`src/rtl/pwm_bank_if.sv`:
```
// Control, sample and status signals of the multi-channel PWM output stage.
interface pwm_bank_if #(
    parameter int unsigned CHANNELS = 2,
    parameter int unsigned DATA_W   = 32,
    parameter int unsigned ADDR_W   = 15
);
    logic                         enable;
    logic [CHANNELS*DATA_W-1:0]   sample_in;
    logic                         clip_clr;
    logic                         sample_tick;
    logic [ADDR_W-1:0]            addr;
    logic [CHANNELS-1:0]          pwm_out;
    logic [CHANNELS-1:0]          clip;

    modport master (
        output enable, sample_in, clip_clr,
        input  sample_tick, addr, pwm_out, clip
    );

    modport slave (
        input  enable, sample_in, clip_clr,
        output sample_tick, addr, pwm_out, clip
    );
endinterface

```
`src/rtl/pwm_bank.sv`:
```
// Multi-channel PWM stage: sign-magnitude samples -> saturated duty values,
// per-period sample strobe and sample-ROM address counter.
module pwm_bank #(
    parameter int unsigned CHANNELS = 2,
    parameter int unsigned WIDTH    = 6,
    parameter int unsigned DATA_W   = 32,
    parameter int unsigned SHIFT    = 13,
    parameter int unsigned ADDR_W   = 15,
    parameter int unsigned OFFSET   = 1
) (
    input logic       clk,
    input logic       rst,
    pwm_bank_if.slave bus
);

    localparam logic [WIDTH-1:0]  Half    = {1'b1, {(WIDTH-1){1'b0}}};
    localparam logic [WIDTH-1:0]  Top     = {WIDTH{1'b1}};
    localparam logic [DATA_W-2:0] LimBi   = {{(DATA_W-WIDTH){1'b0}}, {(WIDTH-1){1'b1}}};
    localparam logic [DATA_W-2:0] LimUni  = {{(DATA_W-1-WIDTH){1'b0}}, {WIDTH{1'b1}}};
    localparam logic [WIDTH-1:0]  DutyRst = (OFFSET != 0) ? Half : {WIDTH{1'b0}};

    logic [WIDTH-1:0]    cnt_q, cnt_d;
    logic [ADDR_W-1:0]   addr_q, addr_d;
    logic [WIDTH-1:0]    duty_q [CHANNELS];
    logic [WIDTH-1:0]    duty_d [CHANNELS];
    logic [CHANNELS-1:0] sat;
    logic [CHANNELS-1:0] clip_q, clip_d;
    logic [CHANNELS-1:0] pwm_q, pwm_d;
    logic                tick;

    // Returns {saturated, duty}; the full shifted magnitude takes part in the range check.
    function automatic logic [WIDTH:0] conv(input logic [DATA_W-1:0] word);
        logic             sign;
        logic [DATA_W-2:0] f;
        logic [WIDTH-1:0] mag;
        logic             over;
        sign = word[DATA_W-1];
        f    = word[DATA_W-2:0] >> SHIFT;
        if (OFFSET != 0) begin
            over = (f > LimBi);
            mag  = over ? (Half - 1'b1) : f[WIDTH-1:0];
            return {over, sign ? (Half - mag) : (Half + mag)};
        end else begin
            if (sign) begin
                return {(f != '0), {WIDTH{1'b0}}};
            end
            over = (f > LimUni);
            return {over, over ? Top : f[WIDTH-1:0]};
        end
    endfunction

    always_comb begin
        tick = bus.enable & (cnt_q == Top);
    end

    always_comb begin
        cnt_d  = cnt_q;
        addr_d = addr_q;
        clip_d = clip_q;
        sat    = '0;
        pwm_d  = '0;
        if (bus.enable) begin
            cnt_d = cnt_q + 1'b1;
        end
        if (tick) begin
            addr_d = addr_q + 1'b1;
        end
        for (int unsigned i = 0; i < CHANNELS; i++) begin
            {sat[i], duty_d[i]} = conv(bus.sample_in[i*DATA_W +: DATA_W]);
            if (!tick) begin
                sat[i]    = 1'b0;
                duty_d[i] = duty_q[i];
            end
            pwm_d[i] = bus.enable & (cnt_q < duty_q[i]);
        end
        // Clear first so a saturation landing in the same cycle survives.
        if (bus.clip_clr) begin
            clip_d = '0;
        end
        clip_d = clip_d | sat;
    end

    always_ff @(posedge clk or negedge rst) begin
        if (!rst) begin
            cnt_q  <= '0;
            addr_q <= '0;
            clip_q <= '0;
            pwm_q  <= '0;
            for (int unsigned i = 0; i < CHANNELS; i++) begin
                duty_q[i] <= DutyRst;
            end
        end else begin
            cnt_q  <= cnt_d;
            addr_q <= addr_d;
            clip_q <= clip_d;
            pwm_q  <= pwm_d;
            for (int unsigned i = 0; i < CHANNELS; i++) begin
                duty_q[i] <= duty_d[i];
            end
        end
    end

    assign bus.sample_tick = tick;
    assign bus.addr        = addr_q;
    assign bus.pwm_out     = pwm_q;
    assign bus.clip        = clip_q;

endmodule

```
`src/flat_wrapper.sv`:
```
// flat-port wrapper written by rule: the top's interface ports become plain ports
module pwm_bank_flat 
#(
    parameter int unsigned CHANNELS = 2,
    parameter int unsigned WIDTH    = 6,
    parameter int unsigned DATA_W   = 32,
    parameter int unsigned SHIFT    = 13,
    parameter int unsigned ADDR_W   = 15,
    parameter int unsigned OFFSET   = 1
)
  (clk, rst, bus_enable, bus_sample_in, bus_clip_clr, bus_sample_tick, bus_addr, bus_pwm_out, bus_clip);
  pwm_bank_if #(.CHANNELS(CHANNELS), .DATA_W(DATA_W), .ADDR_W(ADDR_W)) bus_i ();
  input logic clk;
  input logic rst;
  input wire logic [$bits(bus_i.enable)-1:0] bus_enable;
  input wire logic [$bits(bus_i.sample_in)-1:0] bus_sample_in;
  input wire logic [$bits(bus_i.clip_clr)-1:0] bus_clip_clr;
  output wire logic [$bits(bus_i.sample_tick)-1:0] bus_sample_tick;
  output wire logic [$bits(bus_i.addr)-1:0] bus_addr;
  output wire logic [$bits(bus_i.pwm_out)-1:0] bus_pwm_out;
  output wire logic [$bits(bus_i.clip)-1:0] bus_clip;
  assign bus_i.enable = bus_enable;
  assign bus_i.sample_in = bus_sample_in;
  assign bus_i.clip_clr = bus_clip_clr;
  assign bus_sample_tick = bus_i.sample_tick;
  assign bus_addr = bus_i.addr;
  assign bus_pwm_out = bus_i.pwm_out;
  assign bus_clip = bus_i.clip;
  pwm_bank #(.CHANNELS(CHANNELS), .WIDTH(WIDTH), .DATA_W(DATA_W), .SHIFT(SHIFT), .ADDR_W(ADDR_W), .OFFSET(OFFSET)) u_core (.clk(clk), .rst(rst), .bus(bus_i));
endmodule
```
`config.mk`:
```
export PLATFORM = ihp-sg13g2
export DESIGN_NAME = pwm_bank_flat
export DESIGN_NICKNAME = d
export VERILOG_FILES = /design/src/rtl/pwm_bank_if.sv /design/src/rtl/pwm_bank.sv /design/src/flat_wrapper.sv
export SDC_FILE = /design/constraint.sdc
export NUM_CORES = 1
export LEC_CHECK = 0
export ABC_AREA = 1
export BUFFER_PORTS_ARGS = -buffer_cell sg13g2_buf_2
export CAP_MARGIN = 30
export CORE_MARGIN = 20
export CORE_UTILIZATION = 50
export CTS_BUF_LIST = sg13g2_buf_16
export CTS_CLUSTER_DIAMETER = 100
export CTS_CLUSTER_SIZE = 5
export DETAILED_ROUTE_END_ITERATION = 10
export PLACE_DENSITY = 0.83
export REMOVE_ABC_BUFFERS = 1
export SYNTH_ARGS = -nofsm -noshare
export SYNTH_HDL_FRONTEND = slang
export SYNTH_SLANG_ARGS = --single-unit
```
`constraint.sdc`:
```
create_clock -name clk -period 1.4 [get_ports clk]
set_input_delay 0.28 -clock clk [delete_from_list [all_inputs] [get_ports clk]]
set_output_delay 0.28 -clock clk [all_outputs]
set_load 0.005 [all_outputs]
```
==> metrics.md, run 1 <==
| Metric | Value |
|---|---|
| Status | `completed` |
| Kind of critical path | `flop to primary output` |
| Commonest cells post-synth | `37 x dfrbpq_1, 32 x inv_1, 32 x nand2_1, 27 x nor2_1, 17 x xnor2_1` |
| Number of global-route vias before repair | `1792` |
| Grt Metal2 use | `17.34%` |
| Sequential fraction of the synthesis area | `50.46%` |
| Fmax | `758.4 MHz` |
| Setup ws final | `0.08148 ns` |
| First-pass GRT wire length | `11120 um` |
| Worst vdd ir | `12.36 mV` |
| Top cell type by total area after synthesis | `dfrbpq_1` |
| Final hold slack | `0.2734 ns` |
| Grt Metal3 use | `9.288%` |
| Crit path from | `u_core.cnt_q[2]` |
| Final Hold Fails | `0` |
| Drt via density | `5.391` |
| GR peak layer | `Metal2` |
| Leakage power | `161.4 nW` |
| Die Span X | `124.8 um` |
| DRC violations left | `0` |
| Clock buffer depth | `2` |
| Largest net degree at the start of global routing | `9` |
| Reg clk slew, reported paths | `0.02 ns` |
| GRT Residual Overflow | `0` |
| Yosys warning count | `1` |
| Ys flop type | `dfrbpq_1` |
| Gate Count Post-Synth | `232` |
| Initial antenna violation count | `0` |
| Drt pass-1 iters | `4` |
| Power Density | `816.7 nW/um^2` |
| CP Data Required Time | `1.12 ns` |
| TritonCTS clock tree | `done` |
| Worst slack, placed | `0.02730 ns` |
| Hpwl dp | `5487 um` |
| Routed len/inst | `22.24 um` |
| Root buffer cell | `buf_16` |
| Avg Cell Area, Syn | `15.48 sq um` |
| Critical path's largest stage delay | `0.22 ns` |
| #FFs+latches synth | `37` |
| Fraction of layout cells with a size suffix above 1 | `26.25%` |
| Worst Max-Slew Pin Slew | `0.2197 ns` |
| WP data arrival | `1.04 ns` |
| Fin nets | `387` |
| Distinct cells, synth | `23` |
| Fin crit share | `94.18%` |
| Syn-to-layout area delta | `30.25%` |
| DR iter-0 viols | `63` |
| Max-Cap Viols | `0` |
| Most frequent cell after synthesis | `dfrbpq_1` |
| Total clock sinks | `37` |
| Skew-Pair Late Insertion Delay | `0.16 ns` |
| Startpoint Class | `flop` |
| Relative slew slack | `91.24%` |
| Metal4 usage | `0.4816%` |
| Cells along the critical path | `inv_1 -> nor3_2 -> nand2_2 -> nor2_2 -> buf_4 -> buf_2` |
| Critical Path Fanout Max | `8` |
| Initial core utilization | `53.57%` |
| Num CTS Buffers | `9` |
| Endpoints failing setup | `0` |
| Minimum clock period | `1.319 ns` |
| Worst min path class | `input pin to flop` |
| Die ar. | `15570 sq um` |
| Drt total wl | `7116 um` |
| Gr usage total | `6.505%` |
| I/O Pins | `88` |
| H-tree levels | `3` |
| Detailed-route via count | `1725` |
| GPL Wtd Cong | `0.5727` |
| DIE HEIGHT | `124.8 um` |
| Max-slew violations | `0` |
| Postcts setup bufs | `0` |
| Port buffer count | `61` |
| Crit Reg-Reg Startpoint | `u_core.cnt_q[2]` |
| Endpoint type of the worst setup path | `primary output` |
| Power Total | `3.821 mW` |
| ANT cells | `0` |
| Max-fanout violation count | `0` |
| Synth top area share | `50.46%` |
| Skew final | `0.002236 ns` |
| Rows | `21` |
| Core area | `6706 sq um` |
| RSZ-0062 raised after global routing | `true` |
| Synthesized area | `3593 sq um` |
| Critical-path cell with the highest stage delay | `dfrbpq_1` |
| Hold Startpoint | `bus_clip_clr` |
| N_taps | `0` |
| Area contributors post-synth | `dfrbpq_1 50%, xnor2_1 6.9%, nand2_1 6.5%, nor2_1 5.5%, inv_1 4.8%` |
| Final ANT Viol Nets | `0` |
-- layout make-up --
| type | instances | area (sq um) |
|---|---|---|
| fillers | 316 | 2027 |
| flip-flops and latches | 37 | 1813 |
| multi-input cells | 160 | 1551 |
| repair buffers | 79 | 716.7 |
| clock buffers | 9 | 408.2 |
| inverters | 32 | 174.2 |
| clock inverters | 3 | 16.33 |
-- final timing paths --
| path | slack (ns) | cells past startpoint | endpoint |
|---|---|---|---|
| worst max-delay path | 0.08 | 6 | bus_sample_tick |
| worst min-delay path | 0.27 | 2 | u_core.bus.clip[0] |
| worst max register to register | 0.13 | 9 | u_core.bus.addr[10] |
| worst min register to register | 0.28 | 1 | u_core.bus.pwm_out[0] |
| max in group asynchronous | 0.71 | 3 | u_core.bus.addr[11] |
| min in group asynchronous | 0.35 | 1 | u_core.bus.addr[3] |
-- registers in the layout, summed over array words and instances (netlist names) --
signal,count
u_core.bus.addr,15
u_core.bus.clip,2
u_core.cnt_q,6
u_core.duty_q,12
u_core.bus.pwm_out,2
-- logic make-up after synthesis --
logic type | after synthesis | synth area share (%)
AND/OR/NAND/NOR | 104 | 24.60
AO/OA/AOI/OAI | 32 | 8.477
XOR/XNOR | 22 | 8.890
multiplexers | 2 | 1.010
flip-flops | 37 | 50.46
buffers and inverters | 35 | 6.566
-- routing by layer --
layer / share of wire (%) / routed length [um]
Metal2: 57 / 4054
Metal3: 38 / 2703
Metal4: 5.0 / 358
Metal5: 0 / 0
-- repair_timing --
action | in CTS | in global routing
endpoints found under the setup margin | 0 | 2
hold buffers | 0 | 0
gates resized for setup | 0 | 2
endpoints found under the hold margin | 0 | 0
-- cells in the final DEF, fill, tap and decap left out, drive strengths merged, types with 8 or more instances in the layout --
cell    Yosys  final
buf         3     88
dfrbpq     37     37
nand2      36     36
inv        32     35
nor2       28     28
xnor2      17     17
o21ai      13     13
nand3      12     12
a21oi      11     11
nor3        9      9
a22oi       8      8
-- where the power goes --
group	internal (mW)	switching, mW
sequential	1.83	0.144
combinational	0.258	0.296
clock	0.938	0.353
total	3.03	0.793
-- stage by stage --
stage               instance area [sq um]  std cells  setup TNS (ns)  util (%)
finish                               4679        320               0     69.78
global route                         4679        320        -0.02697     69.78
CTS                                  4667        320               0     69.59
detailed placement                   4242        308               0     63.26
global placement                     4242        308               0     63.26
floorplan                            3531        229         -0.8821         -
-- critical path, delay by kind of cell (launching register included) --
kind | cells | cell delay, ns
flip-flops | 1 | 0.22
buffers and inverters | 3 | 0.35
AND/OR/NAND/NOR | 3 | 0.32
Power figures use the tool's default switching activity.
==> run 2: changes to the inputs <==
clock period = 1.3 ns   (was 1.4 ns; I/O delays follow)
==> run 2 against run 1 <==
Net effect:
- the flow now finishes with violations (negative setup slack)
- worst setup slack worse by 0.092 ns
- final area is 2.2% higher
- global-route usage is 0.26 points higher
- clock power is 7% higher
- total power is 8.8% higher
- count of clock-buffer cells in the layout stayed put
- non-clock buffer count is 14 higher
- combinational power is 16% higher
- wire length is 10% higher
- critical endpoint is now u_core.bus.addr[4]
==> metrics.md, run 2 (synthesis results as in run 1) <==
| Metric | Value |
|---|---|
| Reg clk slew, reported paths | `0.02 ns (about the same)` |
| First-pass GRT wire length | `11670 um (was 11120 um)` |
| Number of global-route vias before repair | `1802 (was 1792)` |
| GPL Wtd Cong | `0.5781 (was 0.5727)` |
| Cells along the critical path | `nand3_1 -> nor3_2 -> nand2_2 -> nor2_2 -> buf_2 -> buf_1 -> nand2_2 -> nor3_2 -> nand2_2 -> xnor2_1 (was inv_1 -> nor3_2 -> nand2_2 -> nor2_2 -> buf_4 -> buf_2)` |
| Num CTS Buffers | `9 (unchanged)` |
| Minimum clock period | `1.310 ns` |
| Power Density | `869.8 nW/um^2 (was 816.7 nW/um^2)` |
| Commonest non-fill, non-tap cell in the layout | `buf_2 (unchanged)` |
| Largest net degree at the start of global routing | `9 (unchanged)` |
| ANT cells | `0 (unchanged)` |
| Hold Startpoint | `bus_clip_clr (unchanged)` |
| GRT Residual Overflow | `0 (unchanged)` |
| N_taps | `0 (unchanged)` |
| DIE HEIGHT | `124.8 um (unchanged)` |
| Metal4 Routed Length | `311 um (was 358 um)` |
| Leakage power | `156.3 nW (was 161.4 nW)` |
| Worst vdd ir | `6.286 mV (was 12.36 mV)` |
| Initial core utilization | `53.57% (unchanged)` |
| Critical-path cell with the highest stage delay | `dfrbpq_2 (was dfrbpq_1)` |
| Detailed-route via count | `1826 (was 1725)` |
| Endpoints failing setup | `1 (was 0)` |
| Commonest cells after routing, fill and taps aside | `64 x buf_2, 35 x inv_1, 35 x dfrbpq_1, 32 x nand2_1 (was 62 x buf_2, 37 x dfrbpq_1, 35 x inv_1, 32 x nand2_1, 27 x nor2_1)` |
| Metal3 Wirelength | `2877 um (was 2703 um)` |
| I/O Pins | `88 (unchanged)` |
| Worst reg2reg path depth | `10 (was 9)` |
| Skew final | `0.002770 ns (was 0.002236 ns)` |
| H-tree levels | `3 (unchanged)` |
| Fmax | `763.2 MHz` |
| TritonCTS clock tree | `done (unchanged)` |
| Max-fanout violation count | `0 (unchanged)` |
| Drt total wl | `7838 um (was 7116 um)` |
| Root buffer cell | `buf_16 (unchanged)` |
| Metal2 WL | `4649 um (was 4054 um)` |
| Critical path buffer and inverter count | `2 (was 3)` |
| R2R Path End | `u_core.bus.addr[4] (was u_core.bus.addr[10])` |
| FF-to-FF setup slack | `-0.01 ns (was 0.13 ns)` |
| Sequential Area | `1816 sq um (was 1813 sq um)` |
| Failing checks | `negative setup slack` |
| Hpwl dp | `5727 um (was 5487 um)` |
| RSZ-0062 raised after global routing | `true (unchanged)` |
| Final ANT Viol Nets | `0 (unchanged)` |
| Endpoint type of the worst setup path | `flop (was primary output)` |
| CP top delay family | `simple AND/OR/NAND/NOR gates (was buffers and inverters)` |
| DR iter-0 viols | `94 (was 63)` |
| Worst Max-Slew Pin Slew | `0.2173 ns (was 0.2197 ns)` |
| Die Span X | `124.8 um (unchanged)` |
| Critical path's largest stage delay | `0.19 ns (was 0.22 ns)` |
| Drt pass-1 iters | `4 (unchanged)` |
| Clock buffer depth | `2 (unchanged)` |
| Core area | `6706 sq um (unchanged)` |
| Skew-Pair Late Insertion Delay | `0.16 ns (about the same)` |
| Total clock sinks | `37 (unchanged)` |
| Max FFs per register | `15 (unchanged)` |
| Rows | `21 (unchanged)` |
| WHS Endpoint | `u_core.bus.clip[0] (unchanged)` |
| # fillers | `305 (was 316)` |
| Hold path depth | `2 (unchanged)` |
| Max Used Layer | `Metal4 (unchanged)` |
| Critical Path Fanout Max | `4 (was 8)` |
| Crit Reg-Reg Startpoint | `u_core.cnt_q[0] (was u_core.cnt_q[2])` |
| Relative slew slack | `91.33% (was 91.24%)` |
| Die ar. | `15570 sq um (unchanged)` |
| Fin crit share | `100.8%` |
| WP data arrival | `1.35 ns (was 1.04 ns)` |
| Initial antenna violation count | `0 (unchanged)` |
| Drt via density | `5.467 (was 5.391)` |
| Kind of critical path | `flop to flop (was flop to primary output)` |
| Setup TNS | `-0.01024 ns (was 0 ns)` |
| Gr usage total | `6.765% (was 6.505%)` |
| Power Total | `4.158 mW (was 3.821 mW)` |
| Max-slew violations | `0 (unchanged)` |
| Fraction of layout cells with a size suffix above 1 | `26.05% (was 26.25%)` |
| Syn-to-layout area delta | `33.08% (was 30.25%)` |
| WP depth | `10 (was 6)` |
| Fin nets | `401 (was 387)` |
| Port buffer count | `61 (unchanged)` |
| CP Data Required Time | `1.34 ns (was 1.12 ns)` |
| Status | `complete, but fails checks (was completed)` |
| Final Hold Fails | `0 (unchanged)` |
| Worst min path class | `input pin to flop (unchanged)` |
| Max-Cap Viols | `0 (unchanged)` |
| Setup ws final | `-0.01024 ns (was 0.08148 ns)` |
| DRC violations left | `0 (unchanged)` |
| Top cell by count, worst path | `nand2_2` |
| Routed len/inst | `23.47 um (was 22.24 um)` |
| Multi-input gate area | `1551 sq um (unchanged)` |
| Startpoint Class | `flop (unchanged)` |
[run 2: per-layer routing]
layer	global-route usage [%]	vias up
Metal5	0	-
Metal4	0.09031	0
Metal3	8.923	49
Metal2	19.42	790
Metal1	-	987
[run 2: per-stage QoR]
step                hold slack (ns)  setup slack, ns  utilization (%)  instances  cell area (sq um)
floorplan                    0.2459          -0.2316                -        229               3531
global placement             0.2558          0.01927            63.99        315               4291
detailed placement           0.2625         0.006834            63.99        315               4291
CTS                          0.2479          0.03685            70.56        329               4732
global route                 0.2558         -0.07042            71.29        334               4781
finish                       0.2580         -0.01024            71.29        334               4781
[run 2: worst reg2reg max path, delay by kind of cell (launching register included)]
kind,cells,stage delay (ns)
buf+inv,2,0.19
simple gates,7,0.72
xor+xnor,1,0.08
flops,1,0.19
[run 2: cell type report]
class,instances,area share [%]
Clock buffer,9,8.539
Clock inverter,3,0.3416
Inverter,32,3.643
Multi-Input combinational cell,160,32.45
Sequential cell,37,37.99
Timing Repair Buffer,93,17.04
[run 2: worst max-delay path by stage]
stage	startpoint	endpoint	slack (ns)
2_1_floorplan	bus_enable	u_core.bus.addr[4]	-0.23
3_3_place_gp	bus_enable	u_core.duty_q[10]	0.02
3_5_place_dp	bus_sample_in[30]	u_core.duty_q[10]	0.007
4_1_cts	u_core.cnt_q[0]	u_core.bus.addr[10]	0.04
5_1_grt	u_core.cnt_q[0]	u_core.bus.addr[4]	-0.07
6_report	u_core.cnt_q[0]	u_core.bus.addr[4]	-0.01
[run 2: repair_timing]
| action | 4_1_cts | 5_1_grt |
|---|---|---|
| hold buffers | 0 | 0 |
| resized for setup | 0 | 3 |
| setup buffers | 2 | 5 |
| setup endpoints to repair | 1 | 8 |
| pin swaps | 2 | 7 |
[run 2: power by group]
group	switching (mW)	internal (mW)
logic	0.347	0.297
registers	0.152	1.98
clock network	0.372	1.01
total	0.872	3.29
==> run 3: changes to the inputs <==
CORE_ASPECT_RATIO = 1.2   (was default)
==> run 3 against run 2 <==
Net effect:
- the flow now finishes without violations
- sequential share of layout area fell by 0.53 points
- worst hold slack got worse by 0.0071 ns
- final area rose by 1.4%
- worst setup slack improved by 0.011 ns
- largest power group unchanged
==> metrics.md, run 3 (synthesis results as in run 1) <==
| Metric | Value |
|---|---|
| Status | `completed (was complete, but fails checks)` |
| Fin nets | `403 (was 401)` |
| Drt via density | `5.321 (was 5.467)` |
| TritonCTS clock tree | `done (unchanged)` |
| Initial core utilization | `53.80% (was 53.57%)` |
| Clock buffer depth | `2 (unchanged)` |
| Reg clk slew, reported paths | `0.02 ns (about the same)` |
| FF-to-FF setup slack | `0.0005 ns (was -0.01 ns)` |
| Total clock sinks | `37 (unchanged)` |
| Max FFs per register | `15 (unchanged)` |
| Max-Cap Viols | `0 (unchanged)` |
| Number of global-route vias before repair | `1782 (was 1802)` |
| Critical Path Fanout Max | `4 (unchanged)` |
| Power Density | `852.3 nW/um^2 (was 869.8 nW/um^2)` |
| Endpoints failing setup | `0 (was 1)` |
| Num CTS Buffers | `9 (unchanged)` |
| Metal3 Wirelength | `3254 um (was 2877 um)` |
| N_taps | `0 (unchanged)` |
| DR iter-0 viols | `118 (was 94)` |
| Final Hold Fails | `0 (unchanged)` |
| Final Util | `72.61% (was 71.29%)` |
| Clock group share of total power | `33.4% (was 33.2%)` |
| Fin crit share | `99.96% (was 100.8%)` |
| Root buffer cell | `buf_16 (unchanged)` |
| Max-fanout violation count | `0 (unchanged)` |
| Psw | `0.8356 mW (was 0.8718 mW)` |
| Worst reg2reg path depth | `9 (was 10)` |
| Placed Area | `4309 sq um (was 4291 sq um)` |
| Rows | `23 (was 21)` |
| DRC violations left | `0 (unchanged)` |
| Port buffer count | `61 (unchanged)` |
| First-pass GRT wire length | `11020 um (was 11670 um)` |
| Die Span X | `117.4 um (was 124.8 um)` |
| H-tree levels | `3 (unchanged)` |
| Hold_buf cts | `0 (unchanged)` |
| Crit path from | `u_core.cnt_q[0] (unchanged)` |
| Commonest non-fill, non-tap cell in the layout | `buf_2 (unchanged)` |
| ANT cells | `0 (unchanged)` |
| Startpoint Class | `flop (unchanged)` |
| Endpoint type of the worst setup path | `primary output (was flop)` |
| Routed len/inst | `21.74 um (was 23.47 um)` |
| Leakage power | `154.4 nW (was 156.3 nW)` |
| Crit Reg-Reg Startpoint | `u_core.cnt_q[0] (unchanged)` |
| Critical Path End | `bus_sample_tick (was u_core.bus.addr[4])` |
| Fraction of layout cells with a size suffix above 1 | `27.68% (was 26.05%)` |
| Gr usage total | `6.459% (was 6.765%)` |
| Internal Power | `3.296 mW (was 3.286 mW)` |
| WP data arrival | `1.04 ns (was 1.35 ns)` |
| CP Data Required Time | `1.04 ns (was 1.34 ns)` |
| Worst Max-Slew Pin Slew | `0.2150 ns (was 0.2173 ns)` |
| Setup ws final | `0.0005024 ns (was -0.01024 ns)` |
| GRT Residual Overflow | `0 (unchanged)` |
| R2R Path End | `u_core.bus.addr[4] (unchanged)` |
| Skew final | `0.003515 ns (was 0.002770 ns)` |
| Worst min path class | `input pin to flop (unchanged)` |
| Sw frac | `20.22% (was 20.96%)` |
| Largest net degree at the start of global routing | `9 (unchanged)` |
| Worst vdd ir | `8.780 mV (was 6.286 mV)` |
| Worst slack, placed | `-0.06474 ns (was 0.006834 ns)` |
| Core area | `6677 sq um (was 6706 sq um)` |
| Detailed-route via count | `1788 (was 1826)` |
| Fmax | `769.5 MHz (was 763.2 MHz)` |
| Minimum clock period | `1.299 ns (was 1.310 ns)` |
| Relative slew slack | `91.42% (was 91.33%)` |
| Skew-Pair Late Insertion Delay | `0.16 ns (about the same)` |
| Drt pass-1 iters | `4 (unchanged)` |
| Die ar. | `15590 sq um (was 15570 sq um)` |
| Share of power burned in registers | `51.3% (about the same)` |
| Metal4 Routed Length | `190 um (was 311 um)` |
| Finished Cell Area | `4848 sq um (was 4781 sq um)` |
| Metal2 WL | `3859 um (was 4649 um)` |
| RSZ-0062 raised after global routing | `true (unchanged)` |
| DIE HEIGHT | `132.9 um (was 124.8 um)` |
| I/O Pins | `88 (unchanged)` |
| Drt total wl | `7303 um (was 7838 um)` |
| Syn-to-layout area delta | `34.95% (was 33.08%)` |
| Comb power frac | `15.3% (was 15.5%)` |
| Initial antenna violation count | `0 (unchanged)` |
| Commonest cells after routing, fill and taps aside | `64 x buf_2, 35 x dfrbpq_1, 34 x inv_1, 32 x nand2_1, 27 x buf_1 (was 64 x buf_2, 35 x inv_1, 35 x dfrbpq_1, 32 x nand2_1)` |
| Kind of critical path | `flop to primary output (was flop to flop)` |
| Final ANT Viol Nets | `0 (unchanged)` |
| Hold path depth | `2 (unchanged)` |
| Max-slew violations | `0 (unchanged)` |
| Hpwl dp | `5498 um (was 5727 um)` |
| GPL Wtd Cong | `0.6191 (was 0.5781)` |
[run 3: cell types whose count changed in the layout (fill, tap and decap cells not counted)]
| cell | before | now |
|---|---|---|
| buf_8 | 1 | 3 |
| nor3_1 | 5 | 3 |
| nor3_2 | 4 | 6 |
| inv_1 | 35 | 34 |
| inv_2 | 0 | 1 |
| nor2_1 | 27 | 26 |
| nor2_2 | 1 | 2 |
[run 3: worst min-delay path by stage]
stage,end,from,slack (ns)
floorplan,u_core.bus.pwm_out[0],u_core.duty_q[11],0.25
global placement,u_core.bus.pwm_out[0],u_core.duty_q[11],0.25
detailed placement,u_core.bus.pwm_out[0],u_core.duty_q[11],0.26
CTS,u_core.bus.clip[0],bus_clip_clr,0.24
global route,u_core.bus.clip[0],bus_clip_clr,0.25
finish,u_core.bus.clip[0],bus_clip_clr,0.25
[run 3: worst max-delay path, cell delays in order (launching register included)]
cell and delay, ns:
dfrbpq_2 0.20, nand3_1 0.14, nor3_2 0.16, nand2_2 0.08
nor2_2 0.10, buf_2 0.12, buf_2 0.08
[run 3: routing by layer]
metal   up-vias  share of wire, %  track usage [%]
Metal5        -                 0                0
Metal4        0               2.6           0.2442
Metal3       44                45            10.03
Metal2      761                53            16.42
Metal1      983                 -                -
[run 3: final cells by class]
cell class | instances | area, sq um
clock inverter | 3 | 16.33
sequential | 37 | 1816
clock buffer | 9 | 408.2
timing repair buffer | 95 | 861.8
multi-input combinational | 160 | 1569
fill | 287 | 1829
inverter | 32 | 176.0
[run 3: stage by stage]
stage          total power, mW  instances  hold slack (ns)  setup TNS (ns)
2_1_floorplan            2.467        229           0.2459          -2.170
3_3_place_gp             2.679        316           0.2550        -0.01472
3_5_place_dp             2.706        316           0.2574         -0.2644
4_1_cts                  4.107        331           0.2437               0
5_1_grt                  4.300        336           0.2524         -0.7798
6_report                 4.132        336           0.2508               0
[run 3: repair_timing]
| item | CTS | global route |
|---|---|---|
| gates resized for setup | 0 | 11 |
| setup endpoints to repair | 1 | 24 |
| setup buffers | 3 | 5 |
| pin swaps | 2 | 7 |
[run 3: power groups by stage]
stage / Combinational (mW) / Clock, mW / Sequential, mW
after CTS: 0.605 / 1.39 / 2.11
final: 0.632 / 1.38 / 2.12
after floorplan: 0.375 / 0 / 2.09
after detailed placement: 0.589 / 0 / 2.12
after global routing: 0.709 / 1.44 / 2.15
after global placement: 0.566 / 0 / 2.11
